## config.mk

```make
export PLATFORM = ihp-sg13g2
export DESIGN_NAME = mips_mc_control_flat
export DESIGN_NICKNAME = d
export VERILOG_FILES = /design/src/rtl/mips_pkg.sv /design/src/rtl/mips_mc_control_if.sv /design/src/rtl/mips_alu_decoder.sv /design/src/rtl/mips_mc_control.sv /design/src/flat_wrapper.sv
export SDC_FILE = /design/constraint.sdc
export NUM_CORES = 1
export LEC_CHECK = 0
export BUFFER_PORTS_ARGS = -buffer_cell sg13g2_buf_4
export CELL_PAD_IN_SITES_DETAIL_PLACEMENT = 0
export CELL_PAD_IN_SITES_GLOBAL_PLACEMENT = 1
export CORE_AREA = 20 20 83 86
export DETAILED_ROUTE_END_ITERATION = 12
export DIE_AREA = 0 0 103 106
export GPL_ROUTABILITY_DRIVEN = 0
export PLACE_DENSITY = 0.79
export SYNTH_ARGS = -nofsm -noshare
export SYNTH_HDL_FRONTEND = slang
export SYNTH_SLANG_ARGS = --single-unit
```

## constraint.sdc

```tcl
create_clock -name clk -period 1.07 [get_ports clk]
set_clock_uncertainty 0.05 [all_clocks]
set_input_delay 0.0535 -clock clk [delete_from_list [all_inputs] [get_ports clk]]
set_output_delay 0.0535 -clock clk [all_outputs]
set_load 0.05 [all_outputs]
```

## src/rtl/mips_pkg.sv

```systemverilog
`default_nettype none
// ============================================================================
// Module   : mips_pkg
// Brief    : Opcode/funct codes, FSM state encoding and control-field codes
//            shared by the multicycle MIPS control path.
// Revision : 1.0 - initial release
// ============================================================================
package mips_pkg;

  localparam logic [5:0] c_op_rtype = 6'h00;
  localparam logic [5:0] c_op_lw    = 6'h23;
  localparam logic [5:0] c_op_sw    = 6'h2B;
  localparam logic [5:0] c_op_beq   = 6'h04;
  localparam logic [5:0] c_op_addi  = 6'h08;
  localparam logic [5:0] c_op_j     = 6'h02;

  localparam logic [5:0] c_fn_add = 6'h20;
  localparam logic [5:0] c_fn_sub = 6'h22;
  localparam logic [5:0] c_fn_and = 6'h24;
  localparam logic [5:0] c_fn_or  = 6'h25;
  localparam logic [5:0] c_fn_slt = 6'h2A;

  localparam logic [2:0] c_alu_add = 3'b010;
  localparam logic [2:0] c_alu_sub = 3'b110;
  localparam logic [2:0] c_alu_and = 3'b000;
  localparam logic [2:0] c_alu_or  = 3'b001;
  localparam logic [2:0] c_alu_slt = 3'b111;

  localparam logic [1:0] c_srcb_regb  = 2'b00;
  localparam logic [1:0] c_srcb_four  = 2'b01;
  localparam logic [1:0] c_srcb_imm   = 2'b10;
  localparam logic [1:0] c_srcb_immsh = 2'b11;

  localparam logic [1:0] c_pcsrc_alu    = 2'b00;
  localparam logic [1:0] c_pcsrc_aluout = 2'b01;
  localparam logic [1:0] c_pcsrc_jump   = 2'b10;

  typedef enum logic [1:0] {
    ALU_OP_ADD   = 2'b00,
    ALU_OP_SUB   = 2'b01,
    ALU_OP_FUNCT = 2'b10
  } alu_op_t;

  typedef enum logic [3:0] {
    S_FETCH  = 4'd0,
    S_DECODE = 4'd1,
    S_MEMADR = 4'd2,
    S_MEMRD  = 4'd3,
    S_MEMWB  = 4'd4,
    S_MEMWR  = 4'd5,
    S_EXEC   = 4'd6,
    S_ALUWB  = 4'd7,
    S_BRANCH = 4'd8,
    S_ADDIEX = 4'd9,
    S_ADDIWB = 4'd10,
    S_JUMP   = 4'd11
  } state_t;

endpackage
`default_nettype wire

```

## src/rtl/mips_mc_control_if.sv

```systemverilog
`default_nettype none
// ============================================================================
// Module   : mips_mc_control_if
// Brief    : Control-path bundle between the multicycle FSM (master) and the
//            datapath (slave).
// Revision : 1.0 - initial release
// ============================================================================
interface mips_mc_control_if;
  logic [5:0] op;
  logic [5:0] funct;
  logic       zero;
  logic       mem_ready;
  logic       pc_en;
  logic       i_or_d;
  logic       mem_read;
  logic       mem_write;
  logic       ir_write;
  logic       reg_dst;
  logic       mem_to_reg;
  logic       reg_write;
  logic       alu_src_a;
  logic [1:0] alu_src_b;
  logic [2:0] alu_ctrl;
  logic [1:0] pc_src;
  logic       illegal;
  logic [3:0] state;

  modport master (
    input  op, funct, zero, mem_ready,
    output pc_en, i_or_d, mem_read, mem_write, ir_write, reg_dst, mem_to_reg,
           reg_write, alu_src_a, alu_src_b, alu_ctrl, pc_src, illegal, state
  );

  modport slave (
    output op, funct, zero, mem_ready,
    input  pc_en, i_or_d, mem_read, mem_write, ir_write, reg_dst, mem_to_reg,
           reg_write, alu_src_a, alu_src_b, alu_ctrl, pc_src, illegal, state
  );
endinterface
`default_nettype wire

```

## src/rtl/mips_alu_decoder.sv

```systemverilog
`default_nettype none
// ============================================================================
// Module   : mips_alu_decoder
// Brief    : Maps the FSM's coarse ALU request plus funct to an ALU control code.
// Revision : 1.0 - initial release
// ============================================================================
module mips_alu_decoder
  import mips_pkg::*;
(
  input  alu_op_t    i_alu_op,
  input  logic [5:0] i_funct,
  output logic [2:0] o_alu_ctrl,
  output logic       o_bad_funct
);

  always_comb begin
    o_alu_ctrl  = c_alu_add;
    o_bad_funct = 1'b0;
    case (i_alu_op)
      ALU_OP_SUB: o_alu_ctrl = c_alu_sub;
      ALU_OP_FUNCT: begin
        case (i_funct)
          c_fn_add: o_alu_ctrl = c_alu_add;
          c_fn_sub: o_alu_ctrl = c_alu_sub;
          c_fn_and: o_alu_ctrl = c_alu_and;
          c_fn_or:  o_alu_ctrl = c_alu_or;
          c_fn_slt: o_alu_ctrl = c_alu_slt;
          default:  o_bad_funct = 1'b1;
        endcase
      end
      default: o_alu_ctrl = c_alu_add;
    endcase
  end

endmodule
`default_nettype wire

```

## src/rtl/mips_mc_control.sv

```systemverilog
`default_nettype none
// ============================================================================
// Module   : mips_mc_control
// Brief    : Multicycle MIPS control FSM driving ALU muxes, memory and regfile.
// Revision : 1.0 - initial release
// ============================================================================
module mips_mc_control
  import mips_pkg::*;
(
  input  logic               clk,
  input  logic               reset_n,
  mips_mc_control_if.master  bus
);

  state_t     r_state;
  state_t     w_next;
  alu_op_t    w_alu_op;
  logic [2:0] w_alu_ctrl;
  logic       w_bad_funct;
  logic       w_pc_en;
  logic       w_ir_write;
  logic       w_mem_read;
  logic       w_mem_write;
  logic       w_reg_write;
  logic       w_illegal;

  always_ff @(posedge clk or negedge reset_n) begin
    if (!reset_n) r_state <= S_FETCH;
    else          r_state <= w_next;
  end

  // Kept outside the main decode so bad_funct does not loop back into it.
  assign w_alu_op = (r_state == S_EXEC)   ? ALU_OP_FUNCT :
                    (r_state == S_BRANCH) ? ALU_OP_SUB   : ALU_OP_ADD;

  mips_alu_decoder u_alu_dec (
    .i_alu_op    (w_alu_op),
    .i_funct     (bus.funct),
    .o_alu_ctrl  (w_alu_ctrl),
    .o_bad_funct (w_bad_funct)
  );

  always_comb begin
    w_next         = S_FETCH;
    w_pc_en        = 1'b0;
    w_ir_write     = 1'b0;
    w_mem_read     = 1'b0;
    w_mem_write    = 1'b0;
    w_reg_write    = 1'b0;
    w_illegal      = 1'b0;
    bus.i_or_d     = 1'b0;
    bus.reg_dst    = 1'b0;
    bus.mem_to_reg = 1'b0;
    bus.alu_src_a  = 1'b0;
    bus.alu_src_b  = c_srcb_regb;
    bus.pc_src     = c_pcsrc_alu;
    case (r_state)
      S_FETCH: begin
        w_mem_read    = 1'b1;
        bus.alu_src_b = c_srcb_four;
        if (bus.mem_ready) begin
          w_ir_write = 1'b1;
          w_pc_en    = 1'b1;
          w_next     = S_DECODE;
        end
      end
      S_DECODE: begin
        bus.alu_src_b = c_srcb_immsh;
        case (bus.op)
          c_op_lw, c_op_sw: w_next = S_MEMADR;
          c_op_rtype:       w_next = S_EXEC;
          c_op_beq:         w_next = S_BRANCH;
          c_op_addi:        w_next = S_ADDIEX;
          c_op_j:           w_next = S_JUMP;
          default:          w_illegal = 1'b1;
        endcase
      end
      S_MEMADR: begin
        bus.alu_src_a = 1'b1;
        bus.alu_src_b = c_srcb_imm;
        w_next        = (bus.op == c_op_lw) ? S_MEMRD : S_MEMWR;
      end
      S_MEMRD: begin
        w_mem_read = 1'b1;
        bus.i_or_d = 1'b1;
        w_next     = bus.mem_ready ? S_MEMWB : S_MEMRD;
      end
      S_MEMWB: begin
        w_reg_write    = 1'b1;
        bus.mem_to_reg = 1'b1;
      end
      S_MEMWR: begin
        w_mem_write = 1'b1;
        bus.i_or_d  = 1'b1;
        w_next      = bus.mem_ready ? S_FETCH : S_MEMWR;
      end
      S_EXEC: begin
        bus.alu_src_a = 1'b1;
        if (w_bad_funct) w_illegal = 1'b1;
        else             w_next    = S_ALUWB;
      end
      S_ALUWB: begin
        w_reg_write = 1'b1;
        bus.reg_dst = 1'b1;
      end
      S_BRANCH: begin
        bus.alu_src_a = 1'b1;
        bus.pc_src    = c_pcsrc_aluout;
        w_pc_en       = bus.zero;
      end
      S_ADDIEX: begin
        bus.alu_src_a = 1'b1;
        bus.alu_src_b = c_srcb_imm;
        w_next        = S_ADDIWB;
      end
      S_ADDIWB: w_reg_write = 1'b1;
      S_JUMP: begin
        bus.pc_src = c_pcsrc_jump;
        w_pc_en    = 1'b1;
      end
      default: w_next = S_FETCH;
    endcase
  end

  // Strobes are forced low for as long as reset is held, not just at the edge.
  assign bus.pc_en     = w_pc_en     & reset_n;
  assign bus.ir_write  = w_ir_write  & reset_n;
  assign bus.mem_read  = w_mem_read  & reset_n;
  assign bus.mem_write = w_mem_write & reset_n;
  assign bus.reg_write = w_reg_write & reset_n;
  assign bus.illegal   = w_illegal   & reset_n;
  assign bus.alu_ctrl  = w_alu_ctrl;
  assign bus.state     = r_state;

endmodule
`default_nettype wire

```

## src/flat_wrapper.sv

```systemverilog
// flat-port wrapper written by rule: the top's interface ports become plain ports
module mips_mc_control_flat import mips_pkg::*;
  (clk, reset_n, bus_op, bus_funct, bus_zero, bus_mem_ready, bus_pc_en, bus_i_or_d, bus_mem_read, bus_mem_write, bus_ir_write, bus_reg_dst, bus_mem_to_reg, bus_reg_write, bus_alu_src_a, bus_alu_src_b, bus_alu_ctrl, bus_pc_src, bus_illegal, bus_state);
  mips_mc_control_if bus_i ();
  input  logic clk;
  input  logic reset_n;
  input wire logic [$bits(bus_i.op)-1:0] bus_op;
  input wire logic [$bits(bus_i.funct)-1:0] bus_funct;
  input wire logic [$bits(bus_i.zero)-1:0] bus_zero;
  input wire logic [$bits(bus_i.mem_ready)-1:0] bus_mem_ready;
  output wire logic [$bits(bus_i.pc_en)-1:0] bus_pc_en;
  output wire logic [$bits(bus_i.i_or_d)-1:0] bus_i_or_d;
  output wire logic [$bits(bus_i.mem_read)-1:0] bus_mem_read;
  output wire logic [$bits(bus_i.mem_write)-1:0] bus_mem_write;
  output wire logic [$bits(bus_i.ir_write)-1:0] bus_ir_write;
  output wire logic [$bits(bus_i.reg_dst)-1:0] bus_reg_dst;
  output wire logic [$bits(bus_i.mem_to_reg)-1:0] bus_mem_to_reg;
  output wire logic [$bits(bus_i.reg_write)-1:0] bus_reg_write;
  output wire logic [$bits(bus_i.alu_src_a)-1:0] bus_alu_src_a;
  output wire logic [$bits(bus_i.alu_src_b)-1:0] bus_alu_src_b;
  output wire logic [$bits(bus_i.alu_ctrl)-1:0] bus_alu_ctrl;
  output wire logic [$bits(bus_i.pc_src)-1:0] bus_pc_src;
  output wire logic [$bits(bus_i.illegal)-1:0] bus_illegal;
  output wire logic [$bits(bus_i.state)-1:0] bus_state;
  assign bus_i.op = bus_op;
  assign bus_i.funct = bus_funct;
  assign bus_i.zero = bus_zero;
  assign bus_i.mem_ready = bus_mem_ready;
  assign bus_pc_en = bus_i.pc_en;
  assign bus_i_or_d = bus_i.i_or_d;
  assign bus_mem_read = bus_i.mem_read;
  assign bus_mem_write = bus_i.mem_write;
  assign bus_ir_write = bus_i.ir_write;
  assign bus_reg_dst = bus_i.reg_dst;
  assign bus_mem_to_reg = bus_i.mem_to_reg;
  assign bus_reg_write = bus_i.reg_write;
  assign bus_alu_src_a = bus_i.alu_src_a;
  assign bus_alu_src_b = bus_i.alu_src_b;
  assign bus_alu_ctrl = bus_i.alu_ctrl;
  assign bus_pc_src = bus_i.pc_src;
  assign bus_illegal = bus_i.illegal;
  assign bus_state = bus_i.state;
  mips_mc_control u_core (.clk(clk), .reset_n(reset_n), .bus(bus_i));
endmodule
```

# Word level (Yosys, flattened, before mapping)
# Cells that the tools add are included.
# Widths: inputs -> output; s select.
word_totals:
  ff_bits: 4
  input_bits: 16
  out_inout_bits: 21
  wordCells: 68
classes:
  eq_ne: 23
  mux: 28
  bitwise_logic: 6
  n_reduce_logical: 10
op_table:
  columns: ["operator", "count"]
  rows:
  - ["$eq 6x6->1 const B", 7]
  - ["$pmux 4 s7", 1]
  - ["$pmux 4 s5", 1]
  - ["$eq 4x3->1 const B", 4]
  - ["$eq 4x4->1 const B", 4]
  - ["$mux 1", 15]
  - ["$mux 3", 4]
  - ["$pmux 3 s4", 1]
  - ["$eq 4x2->1 const B", 2]
  - ["$reduce_or 2->1", 4]
  - ["$and 1x1->1", 6]
  - ["$eq 6x2->1 const B", 1]
  - ["$eq 6x3->1 const B", 1]
  - ["$eq 6x4->1 const B", 1]
  - ["$logic_not 6->1", 1]
  - ["$pmux 2 s3", 1]
  - ["$pmux 3 s2", 1]
  - ["$reduce_or 6->1", 1]
  - ["$reduce_or 5->1", 1]
  - ["$eq 4x1->1 const B", 1]
  - ["$logic_not 4->1", 1]
  - ["$pmux 2 s2", 1]
  - ["$reduce_or 4->1", 1]
  - ["$pmux 1 s3", 1]
  - ["5 further kinds", 5]

# Logic depth before layout (Yosys ltp)
# Gate-level depths: netlist (run 1).
logic_depth:
  ltp_word: 8
  mapped_depth: 5
  ltp_nobuf: 4

# Cells and area by module
# From an unflattened synthesis (run 1), not the netlist that was laid out.
unflattened:
  cells_unflattened: 102
  hier_area_um2: 1211.9
modules_own_cells:
  columns: ["mod", "instances", "cells_each", "area_each_um2", "seq_area_each_um2"]
  rows:
  - ["mips_mc_control", 1, 85, 1055.9, 196.0]
  - ["mips_alu_decoder", 1, 17, 156.0, 0.0]

# Least setup slack after synthesis (run 1)
# OpenSTA, ideal clock, no wires.
synth_path:
  path_type: "reg-to-output"
  from: "register u_core.r_state[0] (netlist: u_core.bus.state[0])"
  to: "output port bus_pc_en"
  t_arrival_ns: 1.233
  t_required_ns: 0.967
  setup_slack_ns: -0.266
  path_stages_with_launch: 6
  path_buffers: 1
  cell_sequence: "dfrbpq_1 buf_4 and2_1 a21oi_1 mux2_1 nor3_1"
synth_via:
  elab_chain_len: 3
  word_cells_on_any_way: 5
  cone_classes: "eq/ne: 2; mux: 1; bitwise: 1; reduce/logical: 1"
synth_rtl:
  columns: ["item", "line_no", "rtl"]
  rows:
  - ["start, declared", "mips_mc_control.sv:15", "state_t r_state;"]
  - ["start signal, assigned", "mips_mc_control.sv:29", "else r_state <= w_next;"]
  - ["$eq 4x4->1 / $logic_not 4->1 (equally long branches)", "mips_mc_control.sv:57", "case (r_state)"]
  - ["$pmux 1 s3 (*)", "mips_mc_control.sv:57", null]
  - ["$and 1x1->1 (*)", "mips_mc_control.sv:126", "assign bus.pc_en = w_pc_en & reset_n;"]
  - ["end, declared", "flat_wrapper.sv:11", "output wire logic [$bits(bus_i.pc_en)-1:0] bus_pc_en;"]
# Every way passes the cells marked *; elsewhere a longest branch is shown, timed or not.

# Worst setup path in the final report (run 1)
layout_path:
  from: "register u_core.r_state[1] (netlist: u_core.bus.state[1])"
  to: "output port bus_alu_src_a"
layout_via:
  elab_chain_len: 3
  word_cells_on_any_way: 6
  cone_classes: "eq/ne: 4; mux: 1; reduce/logical: 1"
layout_rtl:
  columns: ["item", "line_no", "rtl"]
  rows:
  - ["$eq 4x2->1, or another cell as far along", "mips_mc_control.sv:57", null]
  - ["$reduce_or 4->1 (no source line) (*)", null, null]
  - ["$mux 1 (*)", "mips_mc_control.sv:57", null]
  - ["end, declared", "flat_wrapper.sv:19", "output wire logic [$bits(bus_i.alu_src_a)-1:0] bus_alu_src_a;"]
# Marked as above.

==> out/results.ini, run 1 <==
[yosys]
ys_ff_latch = 4
ys_seq_area_frac = 0.1748
yosysWarningCount = 1
synthCells = 99
ys_top_cells_by_count = 17 x nor2_1, 8 x nor3_1, 7 x nor2b_1
syn_area_per_cell_um2 = 11.33
yosys-top-cells-area = dfrbpq_1 17%, nor2_1 11%, nor3_1 6.5%
synth_cell_types = 28
synth_area_mm2 = 0.001121
synth_top_area_cell = dfrbpq_1
synth_top_flop_cell = dfrbpq_1
yosysMostFrequentCell = nor2_1
yosys.area.top_type_share = 0.1748
syn_nets = 115

[die]
initial_core_util = 0.2971
rows = 16
die-width_um = 103
tap_cells = 0
core_area_mm2 = 0.003774
io_pins = 37
die_h_um = 106
dieArea_mm2 = 0.01092

[drt]
vias_per_cell = 5.872
drt_iter0_drc = 61
routed_wl_um = 3604
final_antenna_net_count = 0
drc = 0
vias = 869
routedWlPerCell_um = 24.35
first_pass_iters = 4

[clock_tree]
clkTransAtPathRegs_ns = 0.03
clock_sinks = 4
cts-htree-levels = 1
cts_root_buf = buf_2
numCtsBuffers = 3
cts_tree = done
clock_latency_ns = 0.14
cts_buffer_depth = 2

[setup_path]
slowest_delay_ns = 0.21
cp_slowest_cell = dfrbpq_2
worst-path-buf-inv = 3
critPathMaxFanout = 6
crit_chain = buf_2, buf_2, nor2_1, nand2_1, o21ai_1, buf_4
crit_path_frequent_cell = buf_2
cp.arrival_ns = 0.96
critPathLaunchType = register
cp-end-kind = output pin
ff2ff_setup_slack_ns = 0.11
required_ns = 0.97
critical_path_class = reg2out
crit_family = buffers and inverters

[timing]
slew_headroom = 0.9128
fin_crit_sh = 0.9952
drv_slew = 0
tns_ns = 0
drv_fanout = 0
max_freq_mhz = 939.0
finalCriticalPeriod_ns = 1.065
setup_violations = 0
rsz0062_at_grt = true
final-hold-violation-count = 0
worstMarginPinSlew_ns = 0.2186

[global_route]
globalRouteOverflowTotal = 0
grt_pass1_vias = 815
antenna_found_initial = 0
grt_use_total = 0.04383
grt_pass1_wl_um = 5292
grt_max_degree = 9

[place]
port-buffer-count = 36
place_area_mm2 = 0.001669
dp_hpwl_um = 3056

[job]
cap_violations = 0

[final_layout]
final_net_count = 166
syn_to_final_growth_pct = 63.27
post-route-cell-area_mm2 = 0.001831
final_layout_size_suffix_gt1_frac = 0.4595
largest_register_ffs = 4
diodes = 0

[status]
status = complete, no violations

[hold_path]
min_path_type = in2async

[power]
pwr_density_cell_mw_per_mm2 = 415.4
ir_drop_uv = 2971
p_leak_nw = 135.3

final cells by class:
class	count	area [um2]
fillers	241	1943
multi-input cells	86	899.9
repair buffers	50	673.1
flip-flops and latches	4	203.2
clock buffers	3	27.22
inverters	5	27.22
worst paths after layout:
path / startpoint / end / cells past startpoint
worst max register to register: u_core.bus.state[0] / u_core.bus.state[1] / 5
max in group asynchronous: reset_n / u_core.bus.state[1] / 1
worst min register to register: u_core.bus.state[0] / u_core.bus.state[3] / 3
worst max-delay path: u_core.bus.state[1] / bus_alu_src_a / 6
worst min-delay path: reset_n / u_core.bus.state[0] / 1
min in group clk: bus_op[4] / u_core.bus.state[3] / 5
worst register-to-register path: cells and delay by family, from the launching register on:
family / cells / stage delay [ns]
AO/OA/AOI/OAI: 1 / 0.11
buffers and inverters: 1 / 0.13
flip-flops: 1 / 0.22
AND/OR/NAND/NOR: 3 / 0.33
per-stage QoR:
step	cells	utilization	setup WS (ns)	hold WS, ns	power (W)
detailed placement	137	0.4423	0.1021	0.2156	0.0006216
finish	148	0.4851	0.005091	0.07774	0.0007605
global placement	137	0.4423	0.07833	0.2133	0.0006202
global route	148	0.4851	-0.06661	0.06729	0.0007981
CTS	141	0.4548	0.004087	0.07401	0.0007254
floorplan	99	-	-0.1070	0.1006	0.0004899
placed cells by master (no fill, tap or decap), types with 5 or more instances in the layout:
cell      count
nor3_1        6
nor2_1       11
inv_1         5
nand2b_1      5
o21ai_1       6
buf_4        33
nor2_2        7
a22oi_1       5
buf_1        10
nor2b_1       5
buf_2         6
logic make-up (layout without fill, tap and decap cells):
logic type | count (synthesis) | count (layout) | share of synthesized area
AO/OA/AOI/OAI | 16 | 16 | 0.1423
XOR/XNOR | 3 | 3 | 0.03884
buffers and inverters | 9 | 58 | 0.07606
flip-flops | 4 | 4 | 0.1748
multiplexers | 2 | 2 | 0.03237
AND/OR/NAND/NOR | 65 | 65 | 0.5357
layer usage:
layer | track usage | routed length (um) | vias up
Metal3 | 0.07044 | 1523 | 20
Metal4 | 0 | 53 | 8
Metal1 | - | - | 440
Metal2 | 0.1108 | 2009 | 401
Metal5 | 0 | 19 | -
repair_timing:
action / 4_1_cts / 5_1_grt
setup buffers: 1 / 7
setup endpoints to repair: 6 / 9
hold buffers: 0 / 0
gates resized for setup: 4 / 11
pin swaps: 1 / 3
report_power, final:
| group | internal (W) | switching (W) |
|---|---|---|
| Clock | 0.0000547 | 0.0000395 |
| Combinational | 0.000187 | 0.000239 |
| Sequential | 0.000224 | 0.0000157 |
(Power assumes the default switching activity.)
==> run 2: changes to the inputs <==
HOLD_SLACK_MARGIN = 0.1   (was default)
==> run 2 against run 1 <==
  * Routed wire length increased by 1.3%
  * Setup slack got worse by 0.0034 ns
  * Total power increased by 0.17%
  * Register-to-register slack about the same
  * Clock-buffer cell count unchanged
  * Final area increased by 0.89%
  * Sequential power about the same
  * Combinational power about the same
  * Clock power decreased by 1%
  * First-iteration DRC count decreased by 3.3%
  * Fmax decreased by 0.32%
  * Critical path depth unchanged
  * Largest cell class unchanged
  * Largest power group unchanged
  * Highest routed layer is now Metal4
==> out/results.ini, run 2 (synthesis results as in run 1) <==
[status]
status = complete, no violations  ; unchanged

[die]
die-width_um = 103  ; unchanged
io_pins = 37  ; unchanged
dieArea_mm2 = 0.01092  ; unchanged
initial_core_util = 0.2971  ; unchanged
die_h_um = 106  ; unchanged
core_area_mm2 = 0.003774  ; unchanged
tap_cells = 0  ; unchanged
rows = 16  ; unchanged

[final_layout]
final_layout_size_suffix_gt1_frac = 0.4564  ; was 0.4595
finalNonFillerCells = 149  ; was 148
post-route-cell-area_mm2 = 0.001847  ; was 0.001831 mm2
final_net_count = 167  ; was 166
largest_register_ffs = 4  ; unchanged
fill_cells = 243  ; was 241
layout_common_cells = 33 x buf_4, 11 x nor2_1, 10 x buf_1, 7 x nor2_2  ; unchanged
syn_to_final_growth_pct = 64.73  ; was 63.27%
final_common_cell = buf_4  ; unchanged
finish.utilization = 0.4894  ; was 0.4851
diodes = 0  ; unchanged

[clock_tree]
cts_buffer_depth = 2  ; unchanged
cts_root_buf = buf_2  ; unchanged
clock_sinks = 4  ; unchanged
clock_latency_ns = 0.14  ; about the same
cts-htree-levels = 1  ; unchanged
numCtsBuffers = 3  ; unchanged
clkTransAtPathRegs_ns = 0.03  ; about the same
cts_tree = done  ; unchanged

[setup_path]
required_ns = 0.97  ; about the same
cp.arrival_ns = 0.96  ; about the same
rr_worst_depth = 5  ; unchanged
critical_path_class = reg2out  ; unchanged
critPathMaxFanout = 7  ; was 6
cp-end-kind = output pin  ; unchanged
critPathLaunchType = register  ; unchanged

[drt]
vias_per_cell = 5.705  ; was 5.872
routedWlPerCell_um = 24.51  ; was 24.35 um
drt_iter0_drc = 59  ; was 61
first_pass_iters = 4  ; unchanged
routed_wl_um = 3652  ; was 3604 um
vias = 850  ; was 869
final_antenna_net_count = 0  ; unchanged
drc = 0  ; unchanged

[timing]
final-hold-violation-count = 0  ; unchanged
fin_crit_sh = 0.9984  ; was 0.9952
rsz0062_at_grt = true  ; unchanged
setup_violations = 0  ; unchanged
max_freq_mhz = 936.1  ; was 939.0 MHz
drv_fanout = 0  ; unchanged
hold_slack_ns = 0.1670  ; was 0.07774 ns
drv_slew = 0  ; unchanged
slew_headroom = 0.9133  ; was 0.9128
worstMarginPinSlew_ns = 0.2174  ; was 0.2186 ns
finalCriticalPeriod_ns = 1.068  ; was 1.065 ns

[global_route]
grt_pass1_vias = 819  ; was 815
grt_max_degree = 9  ; unchanged
grt_pass1_wl_um = 5356  ; was 5292 um
globalRouteOverflowTotal = 0  ; unchanged
antenna_found_initial = 0  ; unchanged
grt_use_total = 0.04450  ; was 0.04383

[place]
dp_hpwl_um = 3056  ; unchanged
placed_cells = 137  ; unchanged
port-buffer-count = 36  ; unchanged
place_area_mm2 = 0.001669  ; unchanged

[power]
p_leak_nw = 134.1  ; was 135.3 nW
ir_drop_uv = 2151  ; was 2971 uV
power_w = 0.0007618  ; was 0.0007605 W
pwr_density_cell_mw_per_mm2 = 412.5  ; was 415.4 mW/mm2

[hold_path]
min_path_type = in2reg  ; was in2async
hold_depth = 5

[job]
cap_violations = 0  ; unchanged

==> run 2: changes by cell type in the layout (fill, tap and decap cells not counted), sizes merged <==
| cell | delta |
|---|---|
| dlygate4sd3 | +1 |
==> run 2: worst max-delay path: stages, from the launching register on <==
cell and delay, ns:
dfrbpq_2 0.22, buf_4 0.13, nor2b_2 0.13, buf_1 0.11, a21oi_1 0.06, nor2_2 0.08
buf_8 0.10
==> run 2: where the power goes <==
part,switching (W),internal (W),total [W]
clock network,0.0000383,0.0000546,0.0000930
logic,0.000240,0.000189,0.000429
registers,0.0000157,0.000224,0.000240
total,0.000294,0.000468,0.000762
==> run 2: final cells by class <==
class | instances | area (um2) | share of cell area
Clock buffer | 3 | 27.22 | 0.01473
Inverter | 5 | 27.22 | 0.01473
Multi-Input combinational cell | 86 | 899.9 | 0.4872
Sequential cell | 4 | 203.2 | 0.1100
Timing Repair Buffer | 51 | 689.5 | 0.3733
==> run 2: metrics by stage <==
stage	worst slack, ns	TNS (ns)
2_1_floorplan	-0.1070	-0.1253
3_3_place_gp	0.07833	0
3_5_place_dp	0.1021	0
4_1_cts	0.004087	0
5_1_grt	-0.06724	-0.2276
6_report	0.001695	0
==> run 2: what timing repair did <==
item	in CTS	in global routing
endpoints found under the setup margin	6	9
setup buffers	1	7
hold buffers	1	0
pin swaps	1	3
hold endpoints to repair	4	0
gates resized for setup	4	11
==> run 2: per-layer routing <==
metal,wire (um),track usage,part of all wire,up-vias
Metal3,1565,0.07176,0.43,11
Metal5,0,0,0,-
Metal2,2042,0.1122,0.56,397
Metal1,-,-,-,442
Metal4,43,0,0.012,0
==> run 2: worst paths after layout <==
check                      slack [ns]           startpoint             endpoint
max reg2reg                      0.11  u_core.bus.state[0]  u_core.bus.state[1]
min reg2reg                      0.37  u_core.bus.state[0]  u_core.bus.state[3]
max                             0.002  u_core.bus.state[0]     bus_alu_src_b[1]
max in group asynchronous        0.42              reset_n  u_core.bus.state[1]
min in group asynchronous        0.53              reset_n  u_core.bus.state[0]
min                              0.17            bus_op[4]  u_core.bus.state[3]
==> run 3: changes to the inputs <==
CELL_PAD_IN_SITES_DETAIL_PLACEMENT = 1   (was 0)
==> run 3 against run 2 <==
  * Largest cell class unchanged
  * Largest power group unchanged
  * Sequential share of layout area hardly changed
  * Critical path depth did not move
  * Fmax hardly changed
  * Final cell count down 0.67%
==> out/results.ini, run 3 (synthesis results as in run 1) <==
[clock_tree]
cts_root_buf = buf_2  ; unchanged
cts-htree-levels = 1  ; unchanged
cts_buffer_depth = 2  ; unchanged
numCtsBuffers = 3  ; unchanged
cts_tree = done  ; unchanged
clock_latency_ns = 0.14  ; about the same
clock_sinks = 4  ; unchanged
clkTransAtPathRegs_ns = 0.03  ; about the same

[hold_path]
min_path_type = in2reg  ; unchanged

[drt]
metal2_length_um = 2251  ; was 2042 um
wl_metal4_um = 57  ; was 43 um
routed_wl_um = 3962  ; was 3652 um
drc = 0  ; unchanged
metal3_length_um = 1653  ; was 1565 um
drt_iter0_drc = 44  ; was 59
vias = 842  ; was 850
routedWlPerCell_um = 26.77  ; was 24.51 um
first_pass_iters = 4  ; unchanged
vias_per_cell = 5.689  ; was 5.705
final_antenna_net_count = 0  ; unchanged

[timing]
max_freq_mhz = 936.4  ; was 936.1 MHz
hold_slack_ns = 0.1666  ; was 0.1670 ns
rsz0062_at_grt = true  ; unchanged
final-hold-violation-count = 0  ; unchanged
tns_ns = 0  ; unchanged
worstMarginPinSlew_ns = 0.2151  ; was 0.2174 ns
drv_slew = 0  ; unchanged
slew_headroom = 0.9142  ; was 0.9133
finalCriticalPeriod_ns = 1.068  ; about the same
fin_crit_sh = 0.9980  ; was 0.9984
setup_violations = 0  ; unchanged
drv_fanout = 0  ; unchanged

[final_layout]
final_common_cell = buf_4  ; unchanged
final_layout_size_suffix_gt1_frac = 0.4797  ; was 0.4564
layout_common_cells = 34 x buf_4, 10 x nor2_1, 8 x nor2_2, 8 x buf_1  ; was 33 x buf_4, 11 x nor2_1, 10 x buf_1, 7 x nor2_2
multiInputGateArea_um2 = 907.2  ; was 899.9 um2
diodes = 0  ; unchanged
finish.utilization = 0.4913  ; was 0.4894
seqCellArea_um2 = 203.2  ; unchanged
largest_register_ffs = 4  ; unchanged
fill_cells = 284  ; was 243
syn_to_final_growth_pct = 65.37  ; was 64.73%
finalNonFillerCells = 148  ; was 149
final_net_count = 166  ; was 167

[setup_path]
ff2ff_setup_slack_ns = 0.13  ; was 0.11 ns
cp.arrival_ns = 0.96  ; about the same
slowest_delay_ns = 0.20  ; was 0.22 ns
cp_slowest_cell = dfrbpq_2  ; unchanged
worst-path-buf-inv = 2  ; was 3
crit_path_frequent_cell = nor2_2
cp-end-kind = output pin  ; unchanged
critPathMaxFanout = 5  ; was 7
critical_path_class = reg2out  ; unchanged
critPathLaunchType = register  ; unchanged
required_ns = 0.97  ; about the same
crit_chain = buf_2, nor2b_1, nor2_2, a22oi_1, nor2_2, buf_4  ; was buf_4, nor2b_2, buf_1, a21oi_1, nor2_2, buf_8
crit_family = simple AND/OR/NAND/NOR gates  ; was buffers and inverters

[place]
port-buffer-count = 36  ; unchanged
placed_cells = 137  ; unchanged
dp_hpwl_um = 3200  ; was 3056 um

[power]
pwr_density_cell_mw_per_mm2 = 415.2  ; was 412.5 mW/mm2
p_leak_nw = 120.6  ; was 134.1 nW
ir_drop_uv = 4112  ; was 2151 uV
power_w = 0.0007699  ; was 0.0007618 W

[die]
dieArea_mm2 = 0.01092  ; unchanged
core_area_mm2 = 0.003774  ; unchanged
rows = 16  ; unchanged
die_h_um = 106  ; unchanged
die-width_um = 103  ; unchanged
io_pins = 37  ; unchanged
tap_cells = 0  ; unchanged
initial_core_util = 0.2971  ; unchanged

[global_route]
antenna_found_initial = 0  ; unchanged
grt_max_degree = 9  ; unchanged
globalRouteOverflowTotal = 0  ; unchanged
grt_pass1_vias = 860  ; was 819
grt_pass1_wl_um = 5752  ; was 5356 um
grt_use_total = 0.04894  ; was 0.04450

[job]
cap_violations = 0  ; unchanged

[status]
status = complete, no violations  ; unchanged

-- run 3: tightest hold or removal path, cell delays in order --
cell and delay (ns):
buf_4 0.07, nor3_1 0.04, and2_1 0.07, nand2b_1 0.04, a21oi_1 0.05
-- run 3: path summary, 6_finish.rpt --
check,cells after the start,startpoint,end
worst min-delay path,5,bus_op[4],u_core.bus.state[3]
min in group asynchronous,2,reset_n,u_core.bus.state[2]
worst max register to register,5,u_core.bus.state[0],u_core.bus.state[1]
max in group asynchronous,2,reset_n,u_core.bus.state[3]
worst min register to register,3,u_core.bus.state[0],u_core.bus.state[3]
worst max-delay path,6,u_core.bus.state[0],bus_reg_write
-- run 3: per-stage QoR --
step	instance area, um2	setup WS [ns]
2_1_floorplan	1176	-0.1070
3_3_place_gp	1669	0.07833
6_report	1854	0.002113
5_1_grt	1854	-0.06425
4_1_cts	1762	0.0005295
3_5_place_dp	1669	0.1050
-- run 3: area by class of cell --
class / count / area share
clock buffer: 3 / 0.01468
sequential: 4 / 0.1096
inverter: 5 / 0.01468
timing repair buffer: 50 / 0.3718
multi-input combinational: 86 / 0.4892
-- run 3: what timing repair did --
action                                 4_1_cts  5_1_grt
endpoints found under the hold margin        4        0
hold buffers                                 1        0
gates resized for setup                      7       11
pin swaps                                    0        2
setup endpoints to repair                    7        9
setup buffers                                3        4
cloned                                       0        0
-- run 3: where the power goes --
part | switching [W] | total, W | internal (W)
logic | 0.000246 | 0.000435 | 0.000189
registers | 0.0000140 | 0.000238 | 0.000224
clock network | 0.0000419 | 0.0000967 | 0.0000547
-- run 3: metal layers --
metal / share of wire / GRT usage
Metal4: 0.014 / 0
Metal5: 0 / 0
Metal3: 0.42 / 0.07735
Metal2: 0.57 / 0.1255
